==> src/rtl/simple_axi_to_axi_read.sv <==
// Byte-length read requests become AXI INCR bursts. Bursts are split at 256 beats and
// at 4 KB boundaries, and R beats are passed straight through to the consumer.
module simple_axi_to_axi_read #(
  parameter int AXI_ADDR_W = 32,
  parameter int AXI_DATA_W = 32,
  parameter int AXI_LEN_W  = 8,
  parameter int AXI_ID_W   = 4,
  parameter int LEN_W      = 8
) (
  input  logic                  clk,
  input  logic                  rst,
  input  logic                  m_rvalid,
  input  logic [AXI_ADDR_W-1:0] m_raddr,
  input  logic [LEN_W-1:0]      m_rlen,
  output logic                  m_rready,
  output logic [AXI_DATA_W-1:0] m_rdata,
  input  logic                  m_racc,
  output logic                  m_rlast,
  output logic [AXI_ID_W-1:0]   m_axi_arid,
  output logic [AXI_ADDR_W-1:0] m_axi_araddr,
  output logic [AXI_LEN_W-1:0]  m_axi_arlen,
  output logic [2:0]            m_axi_arsize,
  output logic [1:0]            m_axi_arburst,
  output logic [1:0]            m_axi_arlock,
  output logic [3:0]            m_axi_arcache,
  output logic [2:0]            m_axi_arprot,
  output logic [3:0]            m_axi_arqos,
  output logic                  m_axi_arvalid,
  input  logic                  m_axi_arready,
  input  logic [AXI_ID_W-1:0]   m_axi_rid,
  input  logic [AXI_DATA_W-1:0] m_axi_rdata,
  input  logic [1:0]            m_axi_rresp,
  input  logic                  m_axi_rlast,
  input  logic                  m_axi_rvalid,
  output logic                  m_axi_rready
);
  localparam int BPW = AXI_DATA_W / 8;
  localparam int SZ  = $clog2(BPW);

  typedef enum logic [2:0] {IDLE, CALC, ADDR, DATA, DONE} state_t;

  state_t                 state_q, state_d;
  logic [31:0]            addr_q, addr_d, rem_q, rem_d, burst_q, burst_d, araddr_q, araddr_d;
  logic [AXI_LEN_W-1:0]   arlen_q, arlen_d, beat_q, beat_d;
  logic [31:0]            start_addr, words, to_4k, b_lim, b_calc;
  logic                   beat, burst_end, final_beat;
  logic                   unused_in;

  assign start_addr = (32'(m_raddr) >> SZ) << SZ;
  assign words      = (32'(m_rlen) + 32'(BPW - 1)) >> SZ;
  // Words left before the next 4 KB page; the address is always word aligned here.
  assign to_4k      = (32'd4096 - {20'd0, addr_q[11:0]}) >> SZ;
  assign b_lim      = (rem_q > 32'd256) ? 32'd256 : rem_q;
  assign b_calc     = (b_lim > to_4k) ? to_4k : b_lim;
  assign beat       = (state_q == DATA) && m_axi_rvalid && m_racc;
  assign burst_end  = beat && (beat_q == arlen_q);
  assign final_beat = burst_end && (rem_q == burst_q);

  always_comb begin
    state_d  = state_q;
    addr_d   = addr_q;
    rem_d    = rem_q;
    burst_d  = burst_q;
    araddr_d = araddr_q;
    arlen_d  = arlen_q;
    beat_d   = beat_q;
    case (state_q)
      IDLE: if (m_rvalid) begin
        addr_d  = start_addr;
        rem_d   = words;
        state_d = (words == 32'd0) ? DONE : CALC;
      end
      CALC: begin
        burst_d  = b_calc;
        araddr_d = addr_q;
        arlen_d  = AXI_LEN_W'(b_calc - 32'd1);
        state_d  = ADDR;
      end
      ADDR: if (m_axi_arready) begin
        beat_d  = '0;
        state_d = DATA;
      end
      DATA: begin
        if (beat) beat_d = beat_q + AXI_LEN_W'(1);
        if (burst_end) begin
          addr_d  = addr_q + (burst_q << SZ);
          rem_d   = rem_q - burst_q;
          state_d = final_beat ? IDLE : CALC;
        end
      end
      DONE:    state_d = IDLE;
      default: state_d = IDLE;
    endcase
  end

  always_ff @(posedge clk or negedge rst) begin
    if (!rst) begin
      state_q  <= IDLE;
      addr_q   <= '0;
      rem_q    <= '0;
      burst_q  <= '0;
      araddr_q <= '0;
      arlen_q  <= '0;
      beat_q   <= '0;
    end else begin
      state_q  <= state_d;
      addr_q   <= addr_d;
      rem_q    <= rem_d;
      burst_q  <= burst_d;
      araddr_q <= araddr_d;
      arlen_q  <= arlen_d;
      beat_q   <= beat_d;
    end
  end

  // R-channel ID, response and last are not needed: burst end comes from the beat count.
  assign unused_in = ^{m_axi_rid, m_axi_rresp, m_axi_rlast};

  assign m_rready      = (state_q == DATA) && m_axi_rvalid;
  assign m_axi_rready  = (state_q == DATA) && m_racc;
  assign m_rdata       = m_axi_rdata;
  assign m_rlast       = final_beat || (state_q == DONE);
  assign m_axi_arvalid = (state_q == ADDR);
  assign m_axi_araddr  = AXI_ADDR_W'(araddr_q);
  assign m_axi_arlen   = arlen_q;
  assign m_axi_arid    = '0;
  assign m_axi_arsize  = 3'(SZ);
  assign m_axi_arburst = 2'b01;
  assign m_axi_arlock  = 2'b00;
  assign m_axi_arcache = 4'h2;
  assign m_axi_arprot  = 3'b010;
  assign m_axi_arqos   = 4'h0;
endmodule
==> config.mk <==
export PLATFORM = ihp-sg13g2
export DESIGN_NAME = simple_axi_to_axi_read
export DESIGN_NICKNAME = d
export VERILOG_FILES = /design/src/rtl/simple_axi_to_axi_read.sv
export SDC_FILE = /design/constraint.sdc
export NUM_CORES = 1
export LEC_CHECK = 0
export BUFFER_PORTS_ARGS = -buffer_cell sg13g2_buf_2
export CORE_ASPECT_RATIO = 0.7
export CORE_MARGIN = 20
export CORE_UTILIZATION = 60
export DETAILED_ROUTE_END_ITERATION = 8
export PLACE_DENSITY = 0.95
export SLEW_MARGIN = 20
export SYNTH_ARGS = -nofsm -noshare
export SYNTH_HDL_FRONTEND = slang
export SYNTH_SLANG_ARGS = --single-unit
==> constraint.sdc <==
create_clock -name clk -period 5.81 [get_ports clk]
set_clock_uncertainty 0.1 [all_clocks]
set_input_delay 1.162 -clock clk [delete_from_list [all_inputs] [get_ports clk]]
set_output_delay 1.162 -clock clk [all_outputs]
set_load 0.05 [all_outputs]
* Word-level counts from Yosys, hierarchy flattened
Cells that the tools add are included.
Cells by class: $add $sub $neg 6, equality and inequality tests 10, order comparisons 2, reduce and logical (&&, ||, !) cells 13, muxes and demuxes 17
Operators with widths (number):
- 2-to-1 mux 32 bit | 6
- case mux 32 bit (2 select lines) | 2
- adder 32 bit | 1
- equality test 32 bit | 1
- > comparator 32 x 30 -> 1 bit | 1
- > comparator 32 x 9 -> 1 bit (second input constant) | 1
- logical NOT 32 bit | 1
- subtractor 32 bit | 1
- 2-to-1 mux 8 bit | 2
- case mux 8 bit (2 select lines) | 1
- subtractor 13 x 12 -> 14 bit (first input constant) | 1
- 2-to-1 mux 3 bit | 4
- case mux 3 bit (4 select lines) | 1
- adder 8 x 2 -> 9 bit (second input constant) | 1
- AND reduction 3 bit | 3
- adder 8 x 1 -> 8 bit (second input constant) | 1
- equality test 8 bit | 1
- subtractor 8 x 1 -> 8 bit (second input constant) | 1
- equality test 3 x 2 -> 1 bit (second input constant) | 2
- inequality test 2 bit (second input constant) | 3
- logical AND 1 bit | 5
- nonzero test 2 bit | 2
- equality test 3 x 1 -> 1 bit (second input constant) | 1
- equality test 3 bit (second input constant) | 1
- 4 further kinds | 4
Storage, ports and cells: register bits after elaboration 147, output and inout port bits 98, bits of input ports 85, logic and storage cells 55

* Longest topological paths before layout
Gate-level depths: netlist of the first run.
word-level depth 8, gate-level depth with buffers 15, mapped depth without buffers 10

* Least setup slack after synthesis of the first run
OpenSTA, ideal clock, no wires.
path kind input to output, start input m_racc, end output m_rlast, cell stages on the path 7, setup slack 2.481 ns, path buffers 2, data required time 4.548 ns, arrival time 2.067 ns, cell sequence nand4_1 > nand3b_1 > buf_1 > inv_2 > buf_1 > nand3b_1 > o21ai_1
On the way: longest elaborated chain between the ends 4
Ends and longest elaborated chain:
- start, declared | RTL line 17 | input logic m_racc,
- logical AND 1 bit | RTL line 55 | assign beat = (state_q == DATA) && m_axi_rvalid && m_racc;
- logical AND 1 bit | RTL line 56 | assign burst_end = beat && (beat_q == arlen_q);
- logical AND 1 bit | RTL line 57 | assign final_beat = burst_end && (rem_q == burst_q);
- logical OR 1 bit | RTL line 122 | assign m_rlast = final_beat || (state_q == DONE);
- end, declared | RTL line 18 | output logic m_rlast,
Every way passes these cells.

* Worst setup path after layout of the first run
Ends and elaborated chain as after synthesis.

==> run_results.csv, run 1 <==
group,metric,value,unit
synth,synth_seq_cells,120,
cells_and_area,nets,1172,
route,route.metal4.wl,2.627,mm
sta,worst_pin_slew,621.8,ps
cells_and_area,n_antenna_cell,0,
sta,min_period,3584,ps
floorplan,num_rows,33,
run,max_cap_viol_count,0,
setup_path,worstSetupStartpointType,"primary input",
synth,synth_flop_cell,"dfrbpq_1",
setup_path,cp-end-kind,"output port",
synth,synth_cell_types,37,
setup_path,slowest_stage,"nand3b_1",
cells_and_area,drive_gt1_share,13.17,%
synth,synth_top_area_share,40.68,%
sta,max_slew_margin,75.20,%
clock_network,htree_levels,5,
status,status,"finished, violations left",
pwr,p_seq_share,41.9,%
sta,finalHoldViolations,0,
sta,clock.fmax,279.0,MHz
placed_design,gp_congestion,0.5627,
sta,setup_viol,0,
synth,synth_area_leader_cell,"dfrbpq_1",
pwr,p_leak,548.1,nW
route,wl_per_cell,29.82,µm
pwr,combPwrFrac,31.5,%
sta,finalSetupTns,0,ps
placed_design,place_ws,2276,ps
route,drcViolationCount,0,
setup_path,cp_max_fo,8,
pwr,power_density,266.2,nW/µm²
sta,period_share,61.69,%
clock_network,cts_sinks,120,
synth,syn_inst,1000,
floorplan,die-area,38300,µm²
placed_design,port_buffers,85,
route,route.metal3.wl,14.20,mm
floorplan,core-area,23110,µm²
synth,ys_seq_area_share,40.68,%
synth,yosys_warnings,1,
synth,mappedNetlistArea,14450,µm²
floorplan,die_y,169.8,µm
status,violations,"fanout limit",
setup_path,r2r_setup_slack,2930,ps
clock_network,clk_latency,370,ps
grt,antenna_found_initial,0,
setup_path,critical_path_class,"primary input to output port",
floorplan,start_util,62.53,%
pwr,sw_frac_of_total,33.49,%
route,wl_metal2,15.55,mm
sta,worst_slack,2226,ps
synth,avgSynthCellArea,14.45,µm²
clock_network,cts_tree,"built",
grt,grt_pass1_wl,50.13,mm
setup_path,crit_chain,"buf_2 > nand4_1 > nand3b_1 > inv_2 > nand3b_1 > o21ai_1 > buf_2",
grt,grt_max_degree,17,
pwr,netSwitchingPower,0.001452,W
route,routed_wl,32.59,mm
synth,synth_area_leaders,"dfrbpq_1 41%, o21ai_1 7.2%, buf_1 5.8%",
route,num_vias,7665,
clock_network,cts_made_buffers,49,
route,vias_per_cell,7.013,
clock_network,clk_pin_slew,20,ps
synth,synthTopCellsByCount,"120 x dfrbpq_1, 116 x buf_1, 114 x o21ai_1",
route,top_layer_used,"Metal5",
sta,drv_slew,0,
floorplan,nWellTaps,0,
setup_path,arrival,2320,ps
grt,grt-ovfl-total,0,
setup_path,critPathMaxStageDelay,290,ps
sta,drv_fanout,1,
grt,grt_pass1_vias,7292,
route,dr.first_iter.drc_count,573,
min_path,hp-class,"register to register",
sta,grt_setup_unrepaired,"no",
pwr,ir_worst_vdd,7.461,mV
pwr,intPower,0.002883,W
placed_design,place_hpwl,24.40,mm
pwr,clockPowerShare,26.6,%
grt,grt_usage,11.20,%
route,ant_nets,0,
setup_path,critPathRequiredTime,4550,ps
clock_network,root_buffer,"buf_8",
synth,synth.most_common_cell,"dfrbpq_1",
floorplan,die_x,225.5,µm
clock_network,clock_path_buffers,3,
clock_network,cts_hold_buffers,0,
cells_and_area,syn_to_final_growth,12.68,%
clock_network,post-cts-setup-buffers,0,
clock_network,ctsResizeCount,0,
route,drtPass1Iterations,5,
floorplan,pin_count,183,
## power groups by stage
stage | Combinational (W) | Sequential, W | Clock, W
floorplan | 0.000941 | 0.00189 | 0
global placement | 0.00127 | 0.00180 | 0
detailed placement | 0.00132 | 0.00181 | 0
CTS | 0.00134 | 0.00181 | 0.00115
global route | 0.00147 | 0.00185 | 0.00120
finish | 0.00137 | 0.00182 | 0.00115
## worst max-delay path: cells and delay by family
kind	cells	cell delay, ps
compound gates	1	90
simple gates	3	630
buf+inv	3	440
## per-layer routing
metal,global-route usage (%),up-vias
Metal5,0.1618,-
Metal4,0.3729,13
Metal3,17.59,486
Metal2,27.93,3529
Metal1,-,3637
## registers in the layout, indices dropped and copies added, names as in the netlist
register      flops
m_axi_arlen       8
beat_q            8
addr_q           30
burst_q           9
rem_q            32
m_axi_araddr     30
state_q           3
## per-stage QoR
stage	hold WS (ps)	instances	utilization, %	total power, W	instance area, µm²
2_1_floorplan	175.1	1022	-	0.002829	14610
3_3_place_gp	172.8	1036	63.76	0.003073	14740
3_5_place_dp	176.5	1036	63.76	0.003136	14740
4_1_cts	183.5	1093	70.46	0.004307	16280
5_1_grt	198.5	1093	70.46	0.004515	16280
6_report	176.9	1093	70.46	0.004335	16280
## placed cells by master, fill, tap and decap left out, types with 13 or more instances in the layout
master	instances
o21ai_1	114
or3_1	14
a21o_1	20
buf_2	85
dfrbpq_1	120
buf_16	16
buf_1	75
inv_1	52
nor4_1	23
nand3_1	19
xnor2_1	29
and3_1	16
a22oi_1	25
a221oi_1	23
a21oi_1	50
nor2_1	65
buf_8	33
mux2_1	38
nand2_1	98
and2_1	30
or2_1	13
nor3_1	26
xor2_1	24
tielo	20
## area by class of cell
| cell class | instances | area [µm²] |
|---|---|---|
| clock inverters | 8 | 43.55 |
| repair buffers | 160 | 1315 |
| clock buffers | 49 | 1504 |
| tie cells | 24 | 174.2 |
| multi-input cells | 687 | 7122 |
| inverters | 45 | 246.8 |
| flip-flops and latches | 120 | 5879 |
| fillers | 1017 | 6828 |
## logic make-up after synthesis
logic type	count (synthesis)	share of synthesized area, %
AO/OA/AOI/OAI	234	16.44
XOR/XNOR	53	5.324
buffers and inverters	191	9.944
flip-flops	120	40.68
multiplexers	38	4.771
other	2	0.1004
AND/OR/NAND/NOR	362	22.74
## final timing paths
check,from,to,depth (start not counted)
worst max register to register,rem_q[19],m_axi_arlen[3],12
min in group asynchronous,rst,addr_q[18],1
worst min register to register,m_axi_araddr[7],m_axi_araddr[7],2
max in group asynchronous,rst,burst_q[5],6
worst max-delay path,m_racc,m_rlast,7
worst min-delay path,m_axi_araddr[7],m_axi_araddr[7],2
No activity file was read; power rests on OpenSTA's default activity.
==> run 2: changes to the inputs <==
CORE_UTILIZATION = 56   (was 60)
PLACE_DENSITY = 0.93   (was 0.95)
clock period = 3.3 ns   (was 5.81 ns; I/O delays follow)
==> run_results.csv, run 2 (same netlist as run 1, synthesis figures left out) <==
group,metric,value,unit
sta,finalHoldViolations,0,
placed_design,gp_congestion,0.5591,
setup_path,crit_cells,11,
pwr,power_density,469.6,nW/µm²
grt,grt_use_metal3,16.92,%
route,route.metal4.wl,1.940,mm
floorplan,num_rows,34,
setup_path,r2r_end,"m_axi_arlen[7]",
setup_path,reg2reg_depth,11,
sta,worst_slack,654.8,ps
sta,holdWs,185.9,ps
sta,drv_fanout,1,
clock_network,cts_sinks,120,
setup_path,crit_end,"m_axi_arlen[7]",
pwr,clockPowerShare,26.5,%
sta,period_share,80.16,%
sta,finalSetupTns,0,ps
sta,drv_slew,0,
sta,worst_pin_slew,530.1,ps
route,drcViolationCount,0,
setup_path,crit_chain,"or4_1 > nor4_2 > and4_1 > nand3_1 > a221oi_1 > o21ai_1 > nand2_1 > buf_1 > mux2_1 > xor2_1 > o21ai_1",
floorplan,start_util,58.71,%
grt,grt_usage,10.52,%
cells_and_area,syn_to_final_growth,12.68,%
route,routed_wl,32.63,mm
clock_network,cts_tree,"built",
placed_design,place_ws,561.6,ps
cells_and_area,n_antenna_cell,0,
clock_network,clock_path_buffers,3,
grt,metal4_usage,0.2261,%
grt,antenna_found_initial,0,
status,status,"finished, violations left",
clock_network,cts_made_buffers,49,
pwr,p_seq_share,41.9,%
pwr,intPower,0.005072,W
cells_and_area,final_common_cell,"dfrbpq_1",
setup_path,critPathLaunch,"rem_q[24]",
grt,gr-usage-metal2,25.85,%
pwr,combPwrFrac,31.5,%
floorplan,nWellTaps,0,
cells_and_area,largest_reg_flops,32,
clock_network,htree_levels,5,
sta,min_period,2645,ps
floorplan,core-area,24610,µm²
grt,grt-ovfl-total,0,
clock_network,clk_pin_slew,20,ps
clock_network,clk_latency,370,ps
pwr,p_leak,640.7,nW
pwr,ir_worst_vdd,10.17,mV
clock_network,ctsResizeCount,0,
setup_path,crit_path_frequent_cell,"o21ai_1",
grt,grt_pass1_wl,50.93,mm
route,wl_metal2,15.89,mm
route,ant_nets,0,
route,drtPass1Iterations,5,
cells_and_area,final_cell_area,16280,µm²
floorplan,die_x,232.0,µm
clock_network,root_buffer,"buf_8",
sta,grt_setup_unrepaired,"no",
cells_and_area,drive_gt1_share,13.17,%
run,max_cap_viol_count,0,
setup_path,critPathMaxStageDelay,350,ps
grt,top_usage_layer,"Metal2",
cells_and_area,layout_common_cells,"120 x dfrbpq_1, 114 x o21ai_1, 98 x nand2_1",
setup_path,critPathRequiredTime,3440,ps
cells_and_area,n_fill_cell,1142,
clock_network,post-cts-setup-buffers,0,
sta,clock.fmax,378.1,MHz
status,violations,"fanout limit",
setup_path,cp_num_buf_inv,1,
setup_path,slowest_stage,"and4_1",
clock_network,cts_hold_buffers,0,
route,dr.first_iter.drc_count,601,
setup_path,cp_max_fo,8,
sta,max_slew_margin,78.86,%
route,route.metal3.wl,14.53,mm
floorplan,die-area,40460,µm²
floorplan,pin_count,183,
sta,setup_viol,0,
floorplan,die_y,174.4,µm
grt,grt_max_degree,17,
setup_path,arrival,2790,ps
setup_path,worstSetupStartpointType,"register",
setup_path,critical_path_class,"register to register",
setup_path,r2r_setup_slack,650,ps
cells_and_area,nets,1172,
pwr,sw_frac_of_total,33.67,%
setup_path,timing.rr.start,"rem_q[24]",
placed_design,place_area,14740,µm²
setup_path,cp-end-kind,"register",
min_path,hp-class,"register to register",
placed_design,place_hpwl,24.15,mm
route,wl_per_cell,29.85,µm
pwr,netSwitchingPower,0.002575,W
setup_path,crit_family,"simple AND/OR/NAND/NOR gates",
placed_design,port_buffers,85,
cells_and_area,largest_register,"rem_q",
grt,grt_pass1_vias,7516,
route,vias_per_cell,6.978,
route,num_vias,7627,
run 2: cell counts in the layout (fill, tap and decap cells not counted):
Identical to the previous run, type by type.
run 2: worst min-delay path by stage:
stage          cells past startpoint        startpoint               end  slack [ps]
6_report                           2  m_axi_araddr[29]  m_axi_araddr[29]         190
5_1_grt                            2   m_axi_araddr[8]   m_axi_araddr[8]         200
4_1_cts                            2  m_axi_araddr[29]  m_axi_araddr[29]         190
3_5_place_dp                       2  m_axi_araddr[29]  m_axi_araddr[29]         180
3_3_place_gp                       2  m_axi_araddr[29]  m_axi_araddr[29]         170
2_1_floorplan                      2         rem_q[27]         rem_q[27]         180
run 2: layout make-up:
| class | instances | area [µm²] | area share (%) |
|---|---|---|---|
| clock buffers | 49 | 1504 | 9.237 |
| clock inverters | 8 | 43.55 | 0.2674 |
| inverters | 45 | 246.8 | 1.515 |
| multi-input cells | 687 | 7122 | 43.73 |
| flip-flops and latches | 120 | 5879 | 36.10 |
| tie cells | 24 | 174.2 | 1.070 |
| repair buffers | 160 | 1315 | 8.078 |
run 2: per-layer routing:
layer | up-vias | part of all wire [%]
Metal5 | - | 0.84
Metal4 | 28 | 5.9
Metal3 | 414 | 45
Metal2 | 3541 | 49
Metal1 | 3644 | -
run 2: worst reg2reg max path: stages (launching register included):
cell and delay, ps:
dfrbpq_1 230, or4_1 320, nor4_2 220, and4_1 350, nand3_1 200, a221oi_1 190
o21ai_1 140, nand2_1 200, buf_1 200, mux2_1 200, xor2_1 100, o21ai_1 80
run 2: through the flow:
step                      total power, W  utilization [%]  std cells
after CTS                       0.007589            66.16       1093
after detailed placement        0.005515            59.87       1036
after floorplan                 0.004981                -       1022
after global placement          0.005395            59.87       1036
after global routing            0.007957            66.16       1093
final                           0.007648            66.16       1093
run 2: power groups by stage:
stage | clock network (W) | registers, W | logic, W
2_1_floorplan | 0 | 0.00332 | 0.00166
5_1_grt | 0.00211 | 0.00326 | 0.00259
6_report | 0.00203 | 0.00320 | 0.00241
3_3_place_gp | 0 | 0.00317 | 0.00222
4_1_cts | 0.00203 | 0.00320 | 0.00236
3_5_place_dp | 0 | 0.00320 | 0.00231
==> run 3: changes to the inputs <==
CORE_UTILIZATION = 50   (was 56)
PLACE_DENSITY = 0.88   (was 0.93)
clock period = 2.2 ns   (was 3.3 ns; I/O delays follow)
==> run_results.csv, run 3 (same netlist as run 1, synthesis figures left out) <==
group,metric,value,unit
status,status,"finished, violations left",
status,violations,"fanout limit, setup timing",
floorplan,pin_count,183,
setup_path,arrival,2360,ps
min_path,hp-class,"primary input to register",
placed_design,port_buffers,85,
route,dr.first_iter.drc_count,655,
setup_path,worstSetupStartpointType,"register",
floorplan,nWellTaps,0,
sta,setup_viol,1,
route,num_vias,7978,
grt,grt_pass1_wl,51.97,mm
sta,worst_pin_slew,297.3,ps
route,routed_wl,34.97,mm
floorplan,die_y,182.2,µm
floorplan,die_x,243.2,µm
clock_network,clock_path_buffers,3,
sta,period_share,100.6,%
grt,grt_max_degree,17,
route,drtPass1Iterations,6,
sta,finalHoldViolations,0,
placed_design,gp_congestion,0.5679,
setup_path,critPathLaunch,"rem_q[25]",
clock_network,cts_tree,"built",
setup_path,cp_max_fo,4,
grt,antenna_found_initial,0,
clock_network,htree_levels,5,
cells_and_area,nets,1259,
sta,worst_slack,-13.01,ps
cells_and_area,layout_common_cells,"138 x buf_1, 114 x o21ai_1, 108 x dfrbpq_1",
min_path,whs_path_depth,3,
cells_and_area,drive_gt1_share,16.61,%
pwr,ir_worst_vdd,17.78,mV
setup_path,r2r_setup_slack,-10,ps
placed_design,place_hpwl,25.28,mm
cells_and_area,largest_reg_flops,32,
cells_and_area,syn_to_final_growth,18.93,%
setup_path,critical_path_class,"register to register",
sta,drv_slew,0,
grt,grt_usage,10.08,%
setup_path,timing.rr.start,"rem_q[25]",
cells_and_area,fin_util,62.21,%
route,vias_per_cell,6.761,
setup_path,critPathRequiredTime,2350,ps
clock_network,root_buffer,"buf_8",
cells_and_area,n_fill_cell,1311,
clock_network,cts_sinks,120,
floorplan,die-area,44320,µm²
setup_path,reg2reg_depth,12,
sta,min_period,2213,ps
sta,drv_fanout,1,
clock_network,cts_made_buffers,49,
run,max_cap_viol_count,0,
route,drcViolationCount,0,
setup_path,r2r_end,"m_axi_arlen[7]",
cells_and_area,final_common_cell,"buf_1",
setup_path,crit_end,"m_axi_arlen[7]",
pwr,p_leak,790.5,nW
cells_and_area,n_antenna_cell,0,
sta,clock.fmax,451.9,MHz
setup_path,cp-end-kind,"register",
clock_network,clk_pin_slew,20,ps
placed_design,place_ws,-19.39,ps
grt,grt-ovfl-total,0,
floorplan,start_util,52.30,%
pwr,power_density,695.1,nW/µm²
sta,max_slew_margin,88.14,%
route,ant_nets,0,
floorplan,core-area,27630,µm²
floorplan,num_rows,36,
grt,grt_pass1_vias,7616,
route,wl_per_cell,29.64,µm
cells_and_area,largest_register,"rem_q",
clock_network,clk_latency,380,ps
sta,grt_setup_unrepaired,"yes",
[run 3: cell count changes in the layout (fill, tap and decap cells not counted), moves of 5 or more]
cell | before | now
buf_1 | 75 | 138
nor4_2 | 2 | 7
nor4_1 | 23 | 18
buf_2 | 85 | 97
buf_4 | 0 | 7
dfrbpq_2 | 0 | 12
buf_8 | 33 | 38
dfrbpq_1 | 120 | 108
[run 3: per-layer routing]
metal   vias up  routed length [µm]  GRT usage [%]
Metal4       39                2409         0.1376
Metal3      469               15920          17.26
Metal5        -                 326        0.01577
Metal1     3824                   -              -
Metal2     3646               16320          23.49
[run 3: power by group]
group	internal, W	switching [W]
clock	0.00216	0.000892
sequential	0.00418	0.000583
combinational	0.00157	0.00257
total	0.00790	0.00404
[run 3: repair_timing]
item / CTS / global route
setup buffers: 2 / 36
pin swaps: 6 / 27
hold buffers: 0 / 0
gates resized for setup: 12 / 37
setup endpoints to repair: 14 / 37
[run 3: cell type report]
type                       instances  area (µm²)  area share (%)
inverter                          45       246.8           1.436
clock buffer                      49        1504           8.751
sequential                       120        5900           34.33
tie                               24       174.2           1.013
timing repair buffer             247        2101           12.22
multi-input combinational        687        7218           41.99
clock inverter                     8       43.55          0.2534
[run 3: worst min path at each step]
stage	to	slack, ps	from
global placement	m_axi_araddr[29]	170	m_axi_araddr[29]
detailed placement	m_axi_araddr[7]	180	m_axi_araddr[7]
global route	state_q[0]	130	m_rvalid
finish	addr_q[24]	150	m_raddr[24]
CTS	addr_q[24]	120	m_raddr[24]
floorplan	rem_q[27]	180	rem_q[27]
[run 3: per-stage QoR]
step                      TNS (ps)  area, µm²  hold slack (ps)  power [W]  std cells
final                       -13.01      17190            153.5    0.01195       1180
after global routing        -255.1      17190            133.1    0.01243       1180
after CTS                        0      16760            123.5    0.01158       1145
after detailed placement    -72.53      15140            182.6   0.008451       1086
after global placement           0      15140            174.3   0.008291       1086
after floorplan                  0      14610            175.1   0.007471       1022
[run 3: critical path, stage by stage (launching register included)]
cell and delay [ps]:
dfrbpq_2 190, or4_1 230, nor4_2 200, nand3_1 150
buf_1 100, o21ai_1 100, nand3_1 120, o21ai_1 270
buf_1 140, nand3b_1 130, o21ai_1 120, xor2_1 160
o21ai_1 90
